## src/rtl/rv_decode_pkg.sv

```systemverilog
// Shared RV32I decode definitions: opcode constants and the decoded entry record.
package rv_decode_pkg;

  localparam logic [6:0] OP_R      = 7'b0110011;
  localparam logic [6:0] OP_I      = 7'b0010011;
  localparam logic [6:0] OP_LOAD   = 7'b0000011;
  localparam logic [6:0] OP_STORE  = 7'b0100011;
  localparam logic [6:0] OP_BRANCH = 7'b1100011;
  localparam logic [6:0] OP_JAL    = 7'b1101111;
  localparam logic [6:0] OP_JALR   = 7'b1100111;
  localparam logic [6:0] OP_AUIPC  = 7'b0010111;
  localparam logic [6:0] OP_LUI    = 7'b0110111;

  typedef struct packed {
    logic        r_type;
    logic        i_type;
    logic        load;
    logic        store;
    logic        branch;
    logic        jal;
    logic        jalr;
    logic        auipc;
    logic        lui;
    logic        illegal;
    logic [4:0]  rd;
    logic [4:0]  rs1;
    logic [4:0]  rs2;
    logic [2:0]  funct3;
    logic [6:0]  funct7;
    logic [31:0] instr;
    logic [31:0] pc;
  } decoded_t;

endpackage

```

## src/rtl/instr_classify.sv

```systemverilog
// Combinational RV32I class decode: raw instruction + PC into a decoded_t.
module instr_classify
  import rv_decode_pkg::*;
(
  input  logic [31:0] instr_i,
  input  logic [31:0] pc_i,
  output decoded_t    dec_o
);

  logic [2:0] f3;
  logic [8:0] cls;
  logic       bad;

  assign f3 = instr_i[14:12];

  always_comb begin
    cls = 9'b0;
    bad = 1'b0;
    case (instr_i[6:0])
      OP_R:      cls = 9'b1_0000_0000;
      OP_I:      cls = 9'b0_1000_0000;
      OP_LOAD:   begin cls = 9'b0_0100_0000; bad = (f3 == 3'b011) || (f3[2:1] == 2'b11); end
      OP_STORE:  begin cls = 9'b0_0010_0000; bad = (f3 >= 3'b011); end
      OP_BRANCH: begin cls = 9'b0_0001_0000; bad = (f3[2:1] == 2'b01); end
      OP_JAL:    cls = 9'b0_0000_1000;
      OP_JALR:   begin cls = 9'b0_0000_0100; bad = (f3 != 3'b000); end
      OP_AUIPC:  cls = 9'b0_0000_0010;
      OP_LUI:    cls = 9'b0_0000_0001;
      default:   bad = 1'b1;
    endcase
  end

  // Illegal entries carry no class so the controller can never act on a bad opcode.
  always_comb begin
    dec_o = '0;
    {dec_o.r_type, dec_o.i_type, dec_o.load, dec_o.store, dec_o.branch,
     dec_o.jal, dec_o.jalr, dec_o.auipc, dec_o.lui} = bad ? 9'b0 : cls;
    dec_o.illegal = bad;
    dec_o.rd      = instr_i[11:7];
    dec_o.rs1     = instr_i[19:15];
    dec_o.rs2     = instr_i[24:20];
    dec_o.funct3  = f3;
    dec_o.funct7  = instr_i[31:25];
    dec_o.instr   = instr_i;
    dec_o.pc      = pc_i;
  end

endmodule

```

## src/rtl/instr_decoder.sv

```systemverilog
// Registered RV32I decoder with valid/ready and a 2-entry (main + skid) buffer.
// Optional trap-on-illegal halt enabled by INSTR_DECODER_ILLEGAL_TRAP_EN.
module instr_decoder
  import rv_decode_pkg::*;
#(
  parameter int ILEN = 32,
  parameter int XLEN = 32
) (
  input  logic            clk,
  input  logic            rst,
  input  logic            in_valid,
  output logic            in_ready,
  input  logic [ILEN-1:0] in_instr,
  input  logic [XLEN-1:0] in_pc,
  input  logic            flush,
  input  logic            illegal_clear,
  output logic            out_valid,
  input  logic            out_ready,
  output logic            r_type,
  output logic            i_type,
  output logic            load,
  output logic            store,
  output logic            branch,
  output logic            jal,
  output logic            jalr,
  output logic            auipc,
  output logic            lui,
  output logic [4:0]      rd,
  output logic [4:0]      rs1,
  output logic [4:0]      rs2,
  output logic [2:0]      funct3,
  output logic [6:0]      funct7,
  output logic [ILEN-1:0] out_instr,
  output logic [XLEN-1:0] out_pc,
  output logic            illegal,
  output logic            illegal_halt
);

  decoded_t in_dec, main_q, main_d, skid_q, skid_d;
  logic     main_vld_q, main_vld_d, skid_vld_q, skid_vld_d, halt_q, halt_d;
  logic     acc;

  instr_classify u_classify (
    .instr_i (in_instr),
    .pc_i    (in_pc),
    .dec_o   (in_dec)
  );

  // Skid full already implies main full, so ready never waits on out_ready.
  assign in_ready = !rst && !skid_vld_q && !halt_q;
  assign acc      = in_valid && in_ready;

  always_comb begin
    main_d     = main_q;
    main_vld_d = main_vld_q;
    skid_d     = skid_q;
    skid_vld_d = skid_vld_q;
    if (flush) begin
      main_d     = '0;
      main_vld_d = 1'b0;
      skid_d     = '0;
      skid_vld_d = 1'b0;
    end else if (!main_vld_q || out_ready) begin
      if (skid_vld_q) begin
        main_d     = skid_q;
        main_vld_d = 1'b1;
        skid_d     = '0;
        skid_vld_d = 1'b0;
      end else begin
        main_d     = acc ? in_dec : '0;
        main_vld_d = acc;
      end
    end else if (acc) begin
      skid_d     = in_dec;
      skid_vld_d = 1'b1;
    end
  end

`ifdef INSTR_DECODER_ILLEGAL_TRAP_EN
  // A new illegal acceptance wins over a coincident clear.
  always_comb begin
    halt_d = halt_q;
    if (!flush) begin
      if (acc && in_dec.illegal) halt_d = 1'b1;
      else if (illegal_clear)    halt_d = 1'b0;
    end
  end
`else
  logic unused_clear;
  assign unused_clear = illegal_clear;
  assign halt_d       = 1'b0;
`endif

  always_ff @(posedge clk) begin
    if (rst) begin
      main_q     <= '0;
      main_vld_q <= 1'b0;
      skid_q     <= '0;
      skid_vld_q <= 1'b0;
      halt_q     <= 1'b0;
    end else begin
      main_q     <= main_d;
      main_vld_q <= main_vld_d;
      skid_q     <= skid_d;
      skid_vld_q <= skid_vld_d;
      halt_q     <= halt_d;
    end
  end

  assign out_valid    = main_vld_q;
  assign r_type       = main_q.r_type;
  assign i_type       = main_q.i_type;
  assign load         = main_q.load;
  assign store        = main_q.store;
  assign branch       = main_q.branch;
  assign jal          = main_q.jal;
  assign jalr         = main_q.jalr;
  assign auipc        = main_q.auipc;
  assign lui          = main_q.lui;
  assign rd           = main_q.rd;
  assign rs1          = main_q.rs1;
  assign rs2          = main_q.rs2;
  assign funct3       = main_q.funct3;
  assign funct7       = main_q.funct7;
  assign out_instr    = main_q.instr;
  assign out_pc       = main_q.pc;
  assign illegal      = main_q.illegal;
  assign illegal_halt = halt_q;

endmodule
```

## config.mk

```make
export PLATFORM = ihp-sg13g2
export DESIGN_NAME = instr_decoder
export DESIGN_NICKNAME = d
export VERILOG_FILES = /design/src/rtl/rv_decode_pkg.sv /design/src/rtl/instr_classify.sv /design/src/rtl/instr_decoder.sv
export SDC_FILE = /design/constraint.sdc
export NUM_CORES = 1
export LEC_CHECK = 0
export ABC_AREA = 1
export BUFFER_PORTS_ARGS = -buffer_cell sg13g2_buf_4
export CAP_MARGIN = 10
export CORE_UTILIZATION = 50
export DETAILED_ROUTE_END_ITERATION = 8
export HOLD_SLACK_MARGIN = 0.12
export PLACE_DENSITY = 0.76
export SYNTH_ARGS = -nofsm -noshare
export SYNTH_HDL_FRONTEND = slang
export SYNTH_SLANG_ARGS = --single-unit
export TNS_END_PERCENT = 1
```

## constraint.sdc

```tcl
create_clock -name clk -period 1.3 [get_ports clk]
set_input_delay 0 -clock clk [delete_from_list [all_inputs] [get_ports clk]]
set_output_delay 0 -clock clk [all_outputs]
set_load 0.005 [all_outputs]
```

Word-level counts from Yosys, hierarchy flattened:

Cells that the tools add are included.

* mux-type cells: 9
* eq/ne operators: 13
* magnitude comparators: 1
* reduce and logical (&&, ||, !) cells: 13

Operator list (count)
* 99-bit two-way mux: 5
* 9-bit one-hot mux with 9 select lines: 1
* 7-bit by 6-bit equality test with 1-bit output, second input constant: 3
* 7-bit equality test, second input constant: 3
* 7-bit by 5-bit equality test with 1-bit output, second input constant: 2
* 9-bit two-way mux: 1
* 7-bit by 2-bit equality test with 1-bit output, second input constant: 1
* 1-bit one-hot mux with 5 select lines: 1
* 5-bit OR reduction: 1
* 3-bit by 2-bit equality test with 1-bit output, second input constant: 1
* 3-bit by 2-bit greater-or-equal comparator with 1-bit output, second input constant: 1
* 1-bit logical NOT: 3
* 3-bit nonzero test: 1
* 3-bit OR reduction: 1
* 2-bit by 1-bit equality test with 1-bit output, second input constant: 1
* 2-bit equality test, second input constant: 1
* 1-bit logical AND: 2
* 1-bit logical OR: 2
* 2-bit != test, second input constant: 1
* 2-bit AND reduction: 1
* 2-bit nonzero test: 1
* 2-bit OR reduction: 1
* 1-bit two-way mux: 1

* logic and storage cells: 72
* flip-flop bits (word level): 200
* output and inout bits: 102

Depth between registers and ports, before layout:

Gate-level depths: netlist of the first run.

* depth in word-level cells: 6
* depth in mapped cells: 11
* depth with buffers taken out: 11

By module:

A second synthesis of the first run with hierarchy kept.

* cells, all modules: 1259
* area total of the unflattened synthesis: 19071.2 sq um

By module, submodules not included
* instr_decoder: instances 1, area an instance 17993.4 sq um, cells each 1119
* instr_classify: instances 1, area an instance 1077.8 sq um, cells each 140

Worst setup path before layout of the first run:

Ideal clock, no wire load.

* kind: reg-to-reg
* start point: register main_vld_q (netlist: out_valid)
* end point: register skid_q[67] (netlist name)
* cell stages (with the launch flop): 10
* data arrival time: 0.863 ns
* path slack: 0.307 ns
* path buffers: 4
* required time: 1.170 ns
* cells stage by stage: dfrbpq_1 nor2b_1 buf_2 nor2b_1 buf_1 nor2_2 buf_4 buf_2 nand3_1 o21ai_1

* word-level cells in the longest chain between the ends: 4
* elaborated cells between the ends (all ways): 6
* those cells by class: eq/ne: 1; mux: 1; reduce/logical: 4

RTL lines
* start: declaration: RTL line instr_decoder.sv:40 `logic main_vld_q, main_vld_d, skid_vld_q, skid_vld_d, halt_q, halt_d;`
* start signal: assignment: RTL line instr_decoder.sv:103 `main_vld_q <= main_vld_d;`
* 1-bit logical NOT *: RTL line instr_decoder.sv:63 `end else if (!main_vld_q || out_ready) begin`
* 1-bit logical OR *: RTL line instr_decoder.sv:63
* 2-bit != test (no line) or 2-bit nonzero test (tied branches)
* 2-bit AND reduction (no line)
* end signal: assignment: RTL line instr_decoder.sv:104 `skid_q <= skid_d;`
* end: declaration: RTL line instr_decoder.sv:39 `decoded_t in_dec, main_q, main_d, skid_q, skid_d;`

Mark *: on every way between the ends. The rest lies on a longest branch, timed or not.
A chain may end at the register's enable or synchronous reset.

Worst setup path after layout of the first run:

* start point: register main_vld_q (netlist: out_valid)
* end point: register main_q (netlist bit rd[0])

* word-level cells in the longest chain between the ends: 2

RTL lines
* 1-bit logical NOT: RTL line instr_decoder.sv:63
* 1-bit logical OR: RTL line instr_decoder.sv:63
* end signal: assignment: RTL line instr_decoder.sv:102 `main_q <= main_d;`
* end: declaration: RTL line instr_decoder.sv:39

No other way between the ends.

==> results of run 1 <==
==> power breakdown <==
group	internal (mW)	switching, mW
Combinational	0.339	0.333
Clock	3.67	1.62
Sequential	6.30	0.0186
==> timing repair <==
action / CTS / global route
setup buffers: 3 / 0
pin swaps: 1 / 0
hold endpoints to repair: 150 / 0
setup endpoints to repair: 31 / 131
hold buffers: 70 / 0
gates resized for setup: 1 / 10
==> registers in the layout (all words and copies together), names as in the netlist <==
signal / flops
i_type: 1
skid_q: 74
load: 1
out_instr: 11
jal: 1
rd: 4
r_type: 1
branch: 1
out_valid: 1
store: 1
auipc: 1
illegal: 1
rs2: 4
lui: 1
funct7: 7
out_pc: 32
funct3: 2
skid_vld_q: 1
rs1: 4
jalr: 1
==> final cells by class <==
class,count,area share
Clock buffer,49,0.0782
Clock inverter,10,0.00283
Timing Repair Buffer,362,0.240
Tie cell,151,0.0570
Multi-Input combinational cell,494,0.233
Inverter,22,0.00698
Sequential cell,150,0.382
==> critical path: stages, from the launching register on <==
cell and delay [ns]:
dfrbpq_1 0.18, nor2b_2 0.11, inv_2 0.06, buf_1 0.14, buf_2 0.17, buf_1 0.19, nand3_1 0.14, a21oi_1 0.10
==> worst paths after layout <==
check | startpoint | end | slack (ns)
worst max-delay path | out_valid | rd[0] | 0.08
worst min-delay path | in_instr[22] | skid_q[76] | 0.19
worst max register to register | out_valid | rd[0] | 0.08
worst min register to register | skid_q[72] | skid_q[72] | 0.29
==> stage by stage <==
| step | hold slack, ns | utilization |
|---|---|---|
| floorplan | 0.0309 | - |
| global placement | 0.178 | 0.667 |
| detailed placement | 0.184 | 0.667 |
| CTS | 0.168 | 0.777 |
| global route | 0.165 | 0.779 |
| finish | 0.190 | 0.779 |
==> routing by layer <==
layer   GRT usage  routed length (um)  part of all wire  up-vias
Metal5   0.000273                  34            0.0011        -
Metal3      0.167               13500              0.42      216
Metal1          -                   -                 -     3582
Metal2      0.291               17300              0.54     3231
Metal4    0.00243                1270             0.040        8
==> synth_stat cells <==
library cell,n
a21oi_1,87
a21oi_2,1
a22oi_1,74
and2_1,2
and3_1,1
buf_1,64
buf_2,30
buf_4,2
buf_8,1
dfrbpq_1,150
inv_1,18
inv_2,2
inv_4,2
nand2_1,99
nand2_2,6
nand2b_1,2
nand3_1,127
nand4_1,1
nor2_1,15
nor2_2,5
nor2b_1,7
nor2b_2,2
nor3_1,1
nor3_2,2
nor4_2,1
o21ai_1,61
tiehi,1
tielo,1
==> logic make-up after synthesis <==
group / Yosys count
compound gates: 223
buf+inv: 119
flops: 150
other cells: 2
simple gates: 271
==> results by group, run 1 <==
STA
  – Final Cycle Share: 0.936
  – RSZ-0062 raised after global routing: true
  – Setup violations, final: 0
  – Setup_tns: 0 ns
  – Post-route setup slack: between 0.08 and 0.09 ns
  – Final Max Slew Viols: 0
  – Tightest Pin Transition: roughly 0.22 ns
  – Skew final: ~0.0034 ns
  – Final hold vios: 0
  – Worst slew margin: 0.912
  – F_max: just over 800 MHz
  – Final min period: 1.22 ns
  – Pins over their fanout limit: 1

Route
  – Routed vias/inst: ~5.7
  – Wirelength per Cell: about 26 um
  – Routed wire length: 32100 um
  – Post-route ant nets: 0
  – Via Count: ~7000
  – Drt first pass iters: 5
  – DRC errors left: 0
  – Initial DRC count: approximately 520

Finish
  – Area grow syn2layout: 50.7%
  – Register area: ~0.0073 mm2
  – Footprint of the multi-input gates: 0.00449 mm2
  – Final Cell Area: approximately 0.019 mm2
  – Most frequent cells in the layout: buf_4, dfrbpq_1, tiehi
  – Layout net count: 1300
  – Layout cell share with drive strength beyond 1: 0.219
  – Most common cell after layout, fill and taps aside: buf_4
  – Fillers: 987
  – Non-Filler Instances: 1238
  – Antenna cells: 0

Status
  – Failing checks: fanout limit
  – Outcome: complete, but fails checks

Logic synthesis
  – Synth area leaders: dfrbpq_1, nand3_1, a22oi_1
  – #FFs+latches synth: 150
  – YS warnings: 1
  – Leading area contributor after synthesis: dfrbpq_1
  – Simple-gate share of the synthesized area: 0.181
  – Synth unique cells: 28
  – XOR/XNOR Fraction of Synth Area: 0
  – Cell area after synthesis: 0.0128 mm2
  – Register area share after synthesis: 0.576
  – Synthesized instance count: 765
  – Share of the synthesized area in the top cell type: 0.576
  – Compound-Gate Fraction of Synth Area: 0.169
  – Syn Area/Cell: ~17 um2
  – Post-synthesis mux area share: 0
  – Largest family of logic cells by synthesized area: simple AND/OR/NAND/NOR gates

CTS
  – Skew-Pair Late Insertion Delay: between 0.3 and 0.4 ns
  – Clock Path Buffers: 3
  – CTS buffer count: just under 50
  – # H-tree levels: 5
  – Root Buffer: buf_8
  – CTS tree: done
  – Clk sinks: 150
  – CTS clk-pin slew, worst paths: ~0.03 ns

Placement
  – Dpl cell area: about 0.016 mm2
  – Pre-CTS WS: -0.00888 ns
  – PortBufs: 169
  – Inst Count DP: 1106
  – Global placement routability congestion: 0.537
  – Detailed Place HPWL: around 22000 um

GRT
  – GRT Util Overall: 0.112
  – First-pass GRT wire length: 50000 um
  – Vias in the first global route: between 7000 and 8000
  – Pin count of the biggest net entering global routing: 17
  – Grt ovf: 0
  – Initial antenna violation count: 0

Setup path
  – FF-to-FF path depth: 7
  – WS Path Type: register to register
  – Worst EP required: 1.54 ns
  – Critical path fanouts, max: 8
  – Worst Setup End Kind: register
  – CP Launch Type: register
  – CP arrival: 1.45 ns

Power
  – Peak VDD IR: around 6.3 mV
  – Pwr Density: approximately 640 mW/mm2
  – Pleak: roughly 510 nW
  – Total power: around 12 mW

Worst hold path
  – Hold depth: 4
  – Tightest Hold Check Type: input pin to register

Floorplanning
  – Ports: ~170
  – Core Footprint: 0.0247 mm2
  – FP Rows: around 40
  – Starting Density: 0.517
  – Die Wd: between 150 and 200 um
  – Full die area: 0.0379 mm2
  – N_taps: 0
  – Die Y: 195 um

Flow run
  – Max_cap viols: 0
(Power assumes the default switching activity.)
==> run 2: changes to the inputs <==
--- a/config.mk
+++ b/config.mk
@@ -10,2 +10,3 @@
 export CAP_MARGIN = 10
+export CORE_ASPECT_RATIO = 1.5
 export CORE_UTILIZATION = 50
--- a/constraint.sdc
+++ b/constraint.sdc
@@ -3,2 +3,2 @@
 set_output_delay 0 -clock clk [all_outputs]
-set_load 0.005 [all_outputs]
+set_load 0.1 [all_outputs]
==> run 2 against run 1 <==
Net effect: the run still ends with fanout limit unresolved; via count is 0.77% lower; non-clock buffer count is 7 lower; flip-flop and latch count stayed put; largest cell class unchanged; cell area is 0.24% higher; clock skew is 0.0025 ns higher; largest power group unchanged; global-route usage is 0.25 points lower; highest routed layer unchanged; cell count is 0.57% lower; worst hold slack better by 0.0066 ns; routed wire length is 3.6% lower; worst setup slack hardly changed; die area is 0.61% higher; clock-buffer cell count stayed put.
==> results by group, run 2 (synthesis gave the netlist of run 1 again) <==
CTS
  – Skew-Pair Late Insertion Delay: 0.36 ns (about the same)
  – CTS tree: done
  – CTS buffer count: 49 (unchanged)
  – Post-CTS Setup Inserts: 0 (-3)
  – CTS clk-pin slew, worst paths: 0.03 ns (about the same)
  – Clock Path Buffers: 3 (unchanged)
  – Clk sinks: 150 (unchanged)
  – Root Buffer: buf_8
  – # H-tree levels: 5 (unchanged)

Power
  – Sw Share: 0.170 (+0.0101)
  – Peak VDD IR: 16.5 mV (+160%)
  – Pleak: 525 nW (+2.3%)
  – Logic pwr share: 0.067 (+0.012)
  – Clk pwr share: 0.424 (-0.006)
  – Power Internal: 10.3 mW (about the same)
  – Psw: 2.12 mW (+7.7%)
  – Pwr Density: 645 mW/mm2 (+1.0%)
  – Sequential share of power: 0.508 (-0.007)

Floorplanning
  – FP Rows: 51 (+24%)
  – Ports: 172 (unchanged)
  – Core Footprint: 0.0251 mm2 (+1.5%)
  – Starting Density: 0.509 (-0.00781)
  – N_taps: 0 (unchanged)
  – Full die area: 0.0382 mm2 (+0.61%)
  – Die Y: 231 um (+18%)
  – Die Wd: 165 um (-15%)

Placement
  – Global placement routability congestion: 0.529 (-1.6%)
  – PortBufs: 169 (unchanged)
  – Pre-CTS WS: -0.0390 ns (-0.0301 ns)
  – Detailed Place HPWL: 22700 um (+1.8%)

Finish
  – Most frequent cells in the layout: buf_4, tiehi, dfrbpq_1
  – Biggest register: skid_q
  – Area grow syn2layout: 51.0%
  – Antenna cells: 0 (unchanged)
  – Max FFs per register: 74 (unchanged)
  – Layout net count: 1293 (-0.54%)
  – Fillers: 1054 (+6.8%)
  – Layout cell share with drive strength beyond 1: 0.231 (+0.0118)
  – Most common cell after layout, fill and taps aside: buf_4

Setup path
  – Most used cell, CP: buf_2
  – Worst EP required: 1.53 ns (about the same)
  – Worst Setup End Kind: register
  – Critical path fanouts, max: 8 (unchanged)
  – CP arrival: 1.45 ns (about the same)
  – Critical Path, Cell by Cell: nor2b_2 -> nor2b_1 -> buf_2 -> buf_8 -> buf_2 -> buf_1 -> a22oi_1 -> a21oi_1
  – WS Path Type: register to register
  – CP Launch Type: register
  – Slowest cell on crit path: dfrbpq_2
  – Max incr delay on CP: 0.18 ns (about the same)

STA
  – Final Max Slew Viols: 0 (unchanged)
  – Final hold vios: 0 (unchanged)
  – Hold slack: 0.197 ns (+0.00664 ns)
  – Final min period: 1.22 ns (+0.0000613 ns)
  – Tightest Pin Transition: 0.283 ns (+0.0628 ns)
  – Setup violations, final: 0 (unchanged)
  – Final Cycle Share: 0.936 (about the same)
  – Pins over their fanout limit: 1 (unchanged)
  – F_max: 822 MHz (about the same)
  – Skew final: 0.00590 ns (+0.00253 ns)
  – RSZ-0062 raised after global routing: false
  – Worst slew margin: 0.887 (-0.0250)
  – Post-route setup slack: 0.0834 ns (-0.0000613 ns)

GRT
  – Pin count of the biggest net entering global routing: 17 (unchanged)
  – Initial antenna violation count: 0 (unchanged)
  – GRT Util Overall: 0.109 (-0.00248)
  – First-pass GRT wire length: 48300 um (-3.5%)
  – Grt ovf: 0 (unchanged)
  – Vias in the first global route: 7060 (-3.1%)

Route
  – Via Count: 6983 (-0.77%)
  – Initial DRC count: 420 (-19%)
  – Metal4 Wirelength: 1670 um (+31%)
  – Drt first pass iters: 5 (unchanged)
  – Metal3 wire len: 12500 um (-7.5%)
  – Metal2 Wirelength: 16800 um (-3.0%)
  – Routed wire length: 30900 um (-3.6%)
  – DR top layer: Metal5
  – Wirelength per Cell: 25.1 um (-3.1%)
  – DRC errors left: 0 (unchanged)
  – Routed vias/inst: 5.67 (-0.20%)
  – Post-route ant nets: 0 (unchanged)

Status
  – Outcome: complete, but fails checks
  – Failing checks: fanout limit

Worst hold path
  – Tightest Hold Check Type: input pin to register

Flow run
  – Max_cap viols: 0 (unchanged)
run 2: cell types whose count changed in the layout (fill, tap and decap cells not counted), sizes merged:
cell	previous run	this run
buf	341	334
run 2: final cells by class:
| cell class | instances | area (um2) | share of cell area |
|---|---|---|---|
| Clock inverter | 10 | 54.4 | 0.00282 |
| Tie cell | 151 | 1100 | 0.0569 |
| Timing Repair Buffer | 355 | 4650 | 0.241 |
| Sequential cell | 150 | 7350 | 0.381 |
| Multi-Input combinational cell | 494 | 4490 | 0.233 |
| Inverter | 22 | 136 | 0.00706 |
| Clock buffer | 49 | 1500 | 0.0780 |
run 2: power by group through the flow:
| stage | Combinational [mW] | Sequential (mW) | Clock (mW) |
|---|---|---|---|
| detailed placement | 0.683 | 6.37 | 0 |
| global placement | 0.680 | 6.37 | 0 |
| global route | 0.894 | 6.32 | 5.56 |
| CTS | 0.819 | 6.32 | 5.31 |
| floorplan | 0.283 | 6.48 | 0 |
| finish | 0.837 | 6.32 | 5.28 |
run 2: path summary, 6_finish.rpt:
check	start	endpoint	slack (ns)	cells after the start
setup / recovery	out_valid	jalr	0.08	8
hold / removal	in_pc[22]	skid_q[22]	0.20	4
setup reg to reg	out_valid	jalr	0.08	8
hold reg to reg	skid_q[23]	skid_q[23]	0.29	2
run 2: worst max-delay path: cells and delay by family (launching register included):
kind / cells / cell delay (ns)
buffers and inverters: 4 / 0.54
and+or+nand+nor: 2 / 0.20
DFF: 1 / 0.18
AOI/OAI and AO/OA: 2 / 0.17
run 2: stage by stage:
stage	TNS, ns	instances	util	cell area, um2	total power, mW
after floorplan	0	914	-	13800	6.77
after global placement	0	1101	0.660	16500	7.05
after detailed placement	-0.217	1102	0.660	16600	7.06
after CTS	0	1231	0.768	19300	12.4
after global routing	0	1231	0.769	19300	12.8
final	0	1231	0.769	19300	12.4
run 2: repair_timing:
action	in CTS	in global routing
endpoints found under the setup margin	9	40
endpoints found under the hold margin	150	0
hold buffers	70	0
gates resized for setup	2	5
run 2: routing by layer:
layer,GRT usage,vias to the layer above
Metal2,0.293,3153
Metal4,0.00286,2
Metal3,0.153,267
Metal5,0,-
Metal1,-,3561
==> run 3: changes to the inputs <==
Settings changed: RECOVER_POWER from default to 25.
==> run 3 against run 2 <==
Net effect: the flow still finishes with violations (fanout limit); via count up 0.47%; worst hold slack about the same; power down 0.22%; critical path depth down 1; worst setup slack worse by 0.0025 ns; clock-buffer cell count unchanged; clock power about the same; cell count unchanged; routed wire length up 0.25%; sequential share of layout area up 0.91 points; clock skew about the same; first-iteration DRC count down 6.4%; largest power group unchanged.
==> results by group, run 3 (synthesis gave the netlist of run 1 again) <==
Setup path
  – CP Launch Type: input pin
  – Worst EP required: 1.53 ns (about the same)
  – FF-to-FF path depth: 8 (unchanged)
  – WS Path Type: input pin to register
  – Reg2reg end: jalr
  – CP arrival: 1.45 ns (about the same)
  – R2R Path Start: out_valid
  – Worst Setup End Kind: register
  – Critical path fanouts, max: 5 (-3)
  – R2R setup slack: 0.08 ns (about the same)

Power
  – Power Internal: 10.3 mW (-0.19%)
  – Sw Share: 0.170 (-0.000226)
  – Psw: 2.11 mW (-0.35%)
  – Pleak: 534 nW (+1.8%)
  – Logic pwr share: 0.066 (about the same)
  – Clk pwr share: 0.425 (about the same)
  – Pwr Density: 659 mW/mm2 (+2.2%)
  – Peak VDD IR: 15.6 mV (-5.5%)
  – Total power: 12.4 mW (-0.22%)
  – Sequential share of power: 0.509 (about the same)

Finish
  – Antenna cells: 0 (unchanged)
  – Max FFs per register: 74 (unchanged)
  – Final Util: 0.751 (-0.0179)
  – Layout cell share with drive strength beyond 1: 0.180 (-0.0504)
  – Most common cell after layout, fill and taps aside: tiehi
  – Area grow syn2layout: 47.5%
  – Biggest register: skid_q
  – Fillers: 1108 (+5.1%)
  – Layout net count: 1293 (unchanged)
  – Most frequent cells in the layout: tiehi, dfrbpq_1, buf_1

Floorplanning
  – N_taps: 0 (unchanged)
  – Die Y: 231 um (unchanged)
  – Ports: 172 (unchanged)
  – Full die area: 0.0382 mm2 (unchanged)
  – Starting Density: 0.509 (unchanged)
  – Die Wd: 165 um (unchanged)
  – Core Footprint: 0.0251 mm2 (unchanged)
  – FP Rows: 51 (unchanged)

CTS
  – Skew-Pair Late Insertion Delay: 0.36 ns (about the same)
  – Clk sinks: 150 (unchanged)
  – Clock Path Buffers: 3 (unchanged)
  – # H-tree levels: 5 (unchanged)
  – Post-CTS Setup Inserts: 0 (unchanged)
  – CTS buffer count: 49 (unchanged)
  – CTS tree: done
  – CTS clk-pin slew, worst paths: 0.03 ns (about the same)
  – Root Buffer: buf_8

GRT
  – Grt ovf: 0 (unchanged)
  – Pin count of the biggest net entering global routing: 17 (unchanged)
  – Vias in the first global route: 7060 (unchanged)
  – First-pass GRT wire length: 48300 um (unchanged)
  – GRT Util Overall: 0.109 (unchanged)
  – Initial antenna violation count: 0 (unchanged)

Route
  – Metal3 wire len: 12500 um (about the same)
  – Wirelength per Cell: 25.2 um (+0.25%)
  – Metal4 Wirelength: 1580 um (-5.6%)
  – Routed vias/inst: 5.70 (+0.47%)
  – DRC errors left: 0 (unchanged)
  – Metal2 Wirelength: 16900 um (+0.88%)
  – Initial DRC count: 393 (-6.4%)
  – Post-route ant nets: 0 (unchanged)
  – Via Count: 7016 (+0.47%)
  – Drt first pass iters: 5 (unchanged)
  – Routed wire length: 31000 um (+0.25%)

STA
  – Worst slew margin: 0.810 (-0.0768)
  – Final hold vios: 0 (unchanged)
  – F_max: 820 MHz (-0.20%)
  – Pins over their fanout limit: 1 (unchanged)
  – Skew final: 0.00592 ns (+0.0000161 ns)
  – Final Cycle Share: 0.938 (+0.00189)
  – Setup violations, final: 0 (unchanged)
  – RSZ-0062 raised after global routing: false
  – Final min period: 1.22 ns (+0.00246 ns)
  – Tightest Pin Transition: 0.475 ns (+0.192 ns)
  – Final Max Slew Viols: 0 (unchanged)

Flow run
  – Max_cap viols: 0 (unchanged)

Placement
  – Global placement routability congestion: 0.529 (unchanged)
  – Detailed Place HPWL: 22700 um (unchanged)
  – PortBufs: 169 (unchanged)

Worst hold path
  – Hold endpoint: skid_q[22]
  – Tightest Hold Check Type: input pin to register
  – Hold depth: 4 (unchanged)
  – Hold Startpoint: in_pc[22]

Status
  – Failing checks: fanout limit
  – Outcome: complete, but fails checks
==> run 3: changes by cell type in the layout (fill, tap and decap cells not counted) <==
cell	delta
buf_1	+62
buf_4	-62
==> run 3: critical path, stage by stage <==
cell and delay (ns):
dlygate4sd3_1 0.36, buf_4 0.08, nor2_1 0.23, buf_1 0.16, dlygate4sd3_1 0.45, nand3_1 0.10
o21ai_1 0.06
==> run 3: final cells by class <==
type	instances	area (um2)	share of cell area
Sequential cell	150	7350	0.390
Clock inverter	10	54.4	0.00289
Inverter	22	136	0.00723
Tie cell	151	1100	0.0582
Multi-Input combinational cell	494	4490	0.238
Timing Repair Buffer	355	4200	0.223
Clock buffer	49	1500	0.0799
==> run 3: worst max-delay path by stage <==
stage | depth (start not counted) | end | from
3_3_place_gp | 7 | out_pc[29] | out_valid
3_5_place_dp | 8 | out_pc[23] | out_valid
5_1_grt | 8 | i_type | out_valid
4_1_cts | 8 | out_pc[20] | out_valid
6_report | 7 | skid_q[82] | rst
2_1_floorplan | 8 | funct3[1] | skid_vld_q
==> run 3: layer usage <==
metal	GRT usage	part of all wire	up-vias
Metal1	-	-	3560
Metal2	0.293	0.55	3176
Metal3	0.153	0.40	276
Metal4	0.00286	0.051	4
Metal5	0	0.0011	-
==> run 3: power by group through the flow <==
stage	logic, mW	registers [mW]	clock network [mW]
6_report	0.817	6.32	5.27
5_1_grt	0.875	6.32	5.56
4_1_cts	0.819	6.32	5.31
3_5_place_dp	0.683	6.37	0
3_3_place_gp	0.680	6.37	0
2_1_floorplan	0.283	6.48	0
==> run 3: metrics by stage <==
stage	setup TNS (ns)	hold slack [ns]	setup WS, ns	instances	instance area (um2)
finish	0	0.197	0.0809	1231	18800
global route	0	0.177	0.0153	1231	18800
CTS	0	0.173	0.0569	1231	19300
detailed placement	-0.217	0.181	-0.0390	1102	16600
global placement	0	0.179	0.116	1101	16500
floorplan	0	0.109	0.0187	914	13800
==> run 3: what timing repair did <==
action | CTS | global route
gates resized for setup | 2 | 5
endpoints found under the hold margin | 150 | 0
hold buffers | 70 | 0
endpoints found under the setup margin | 9 | 40
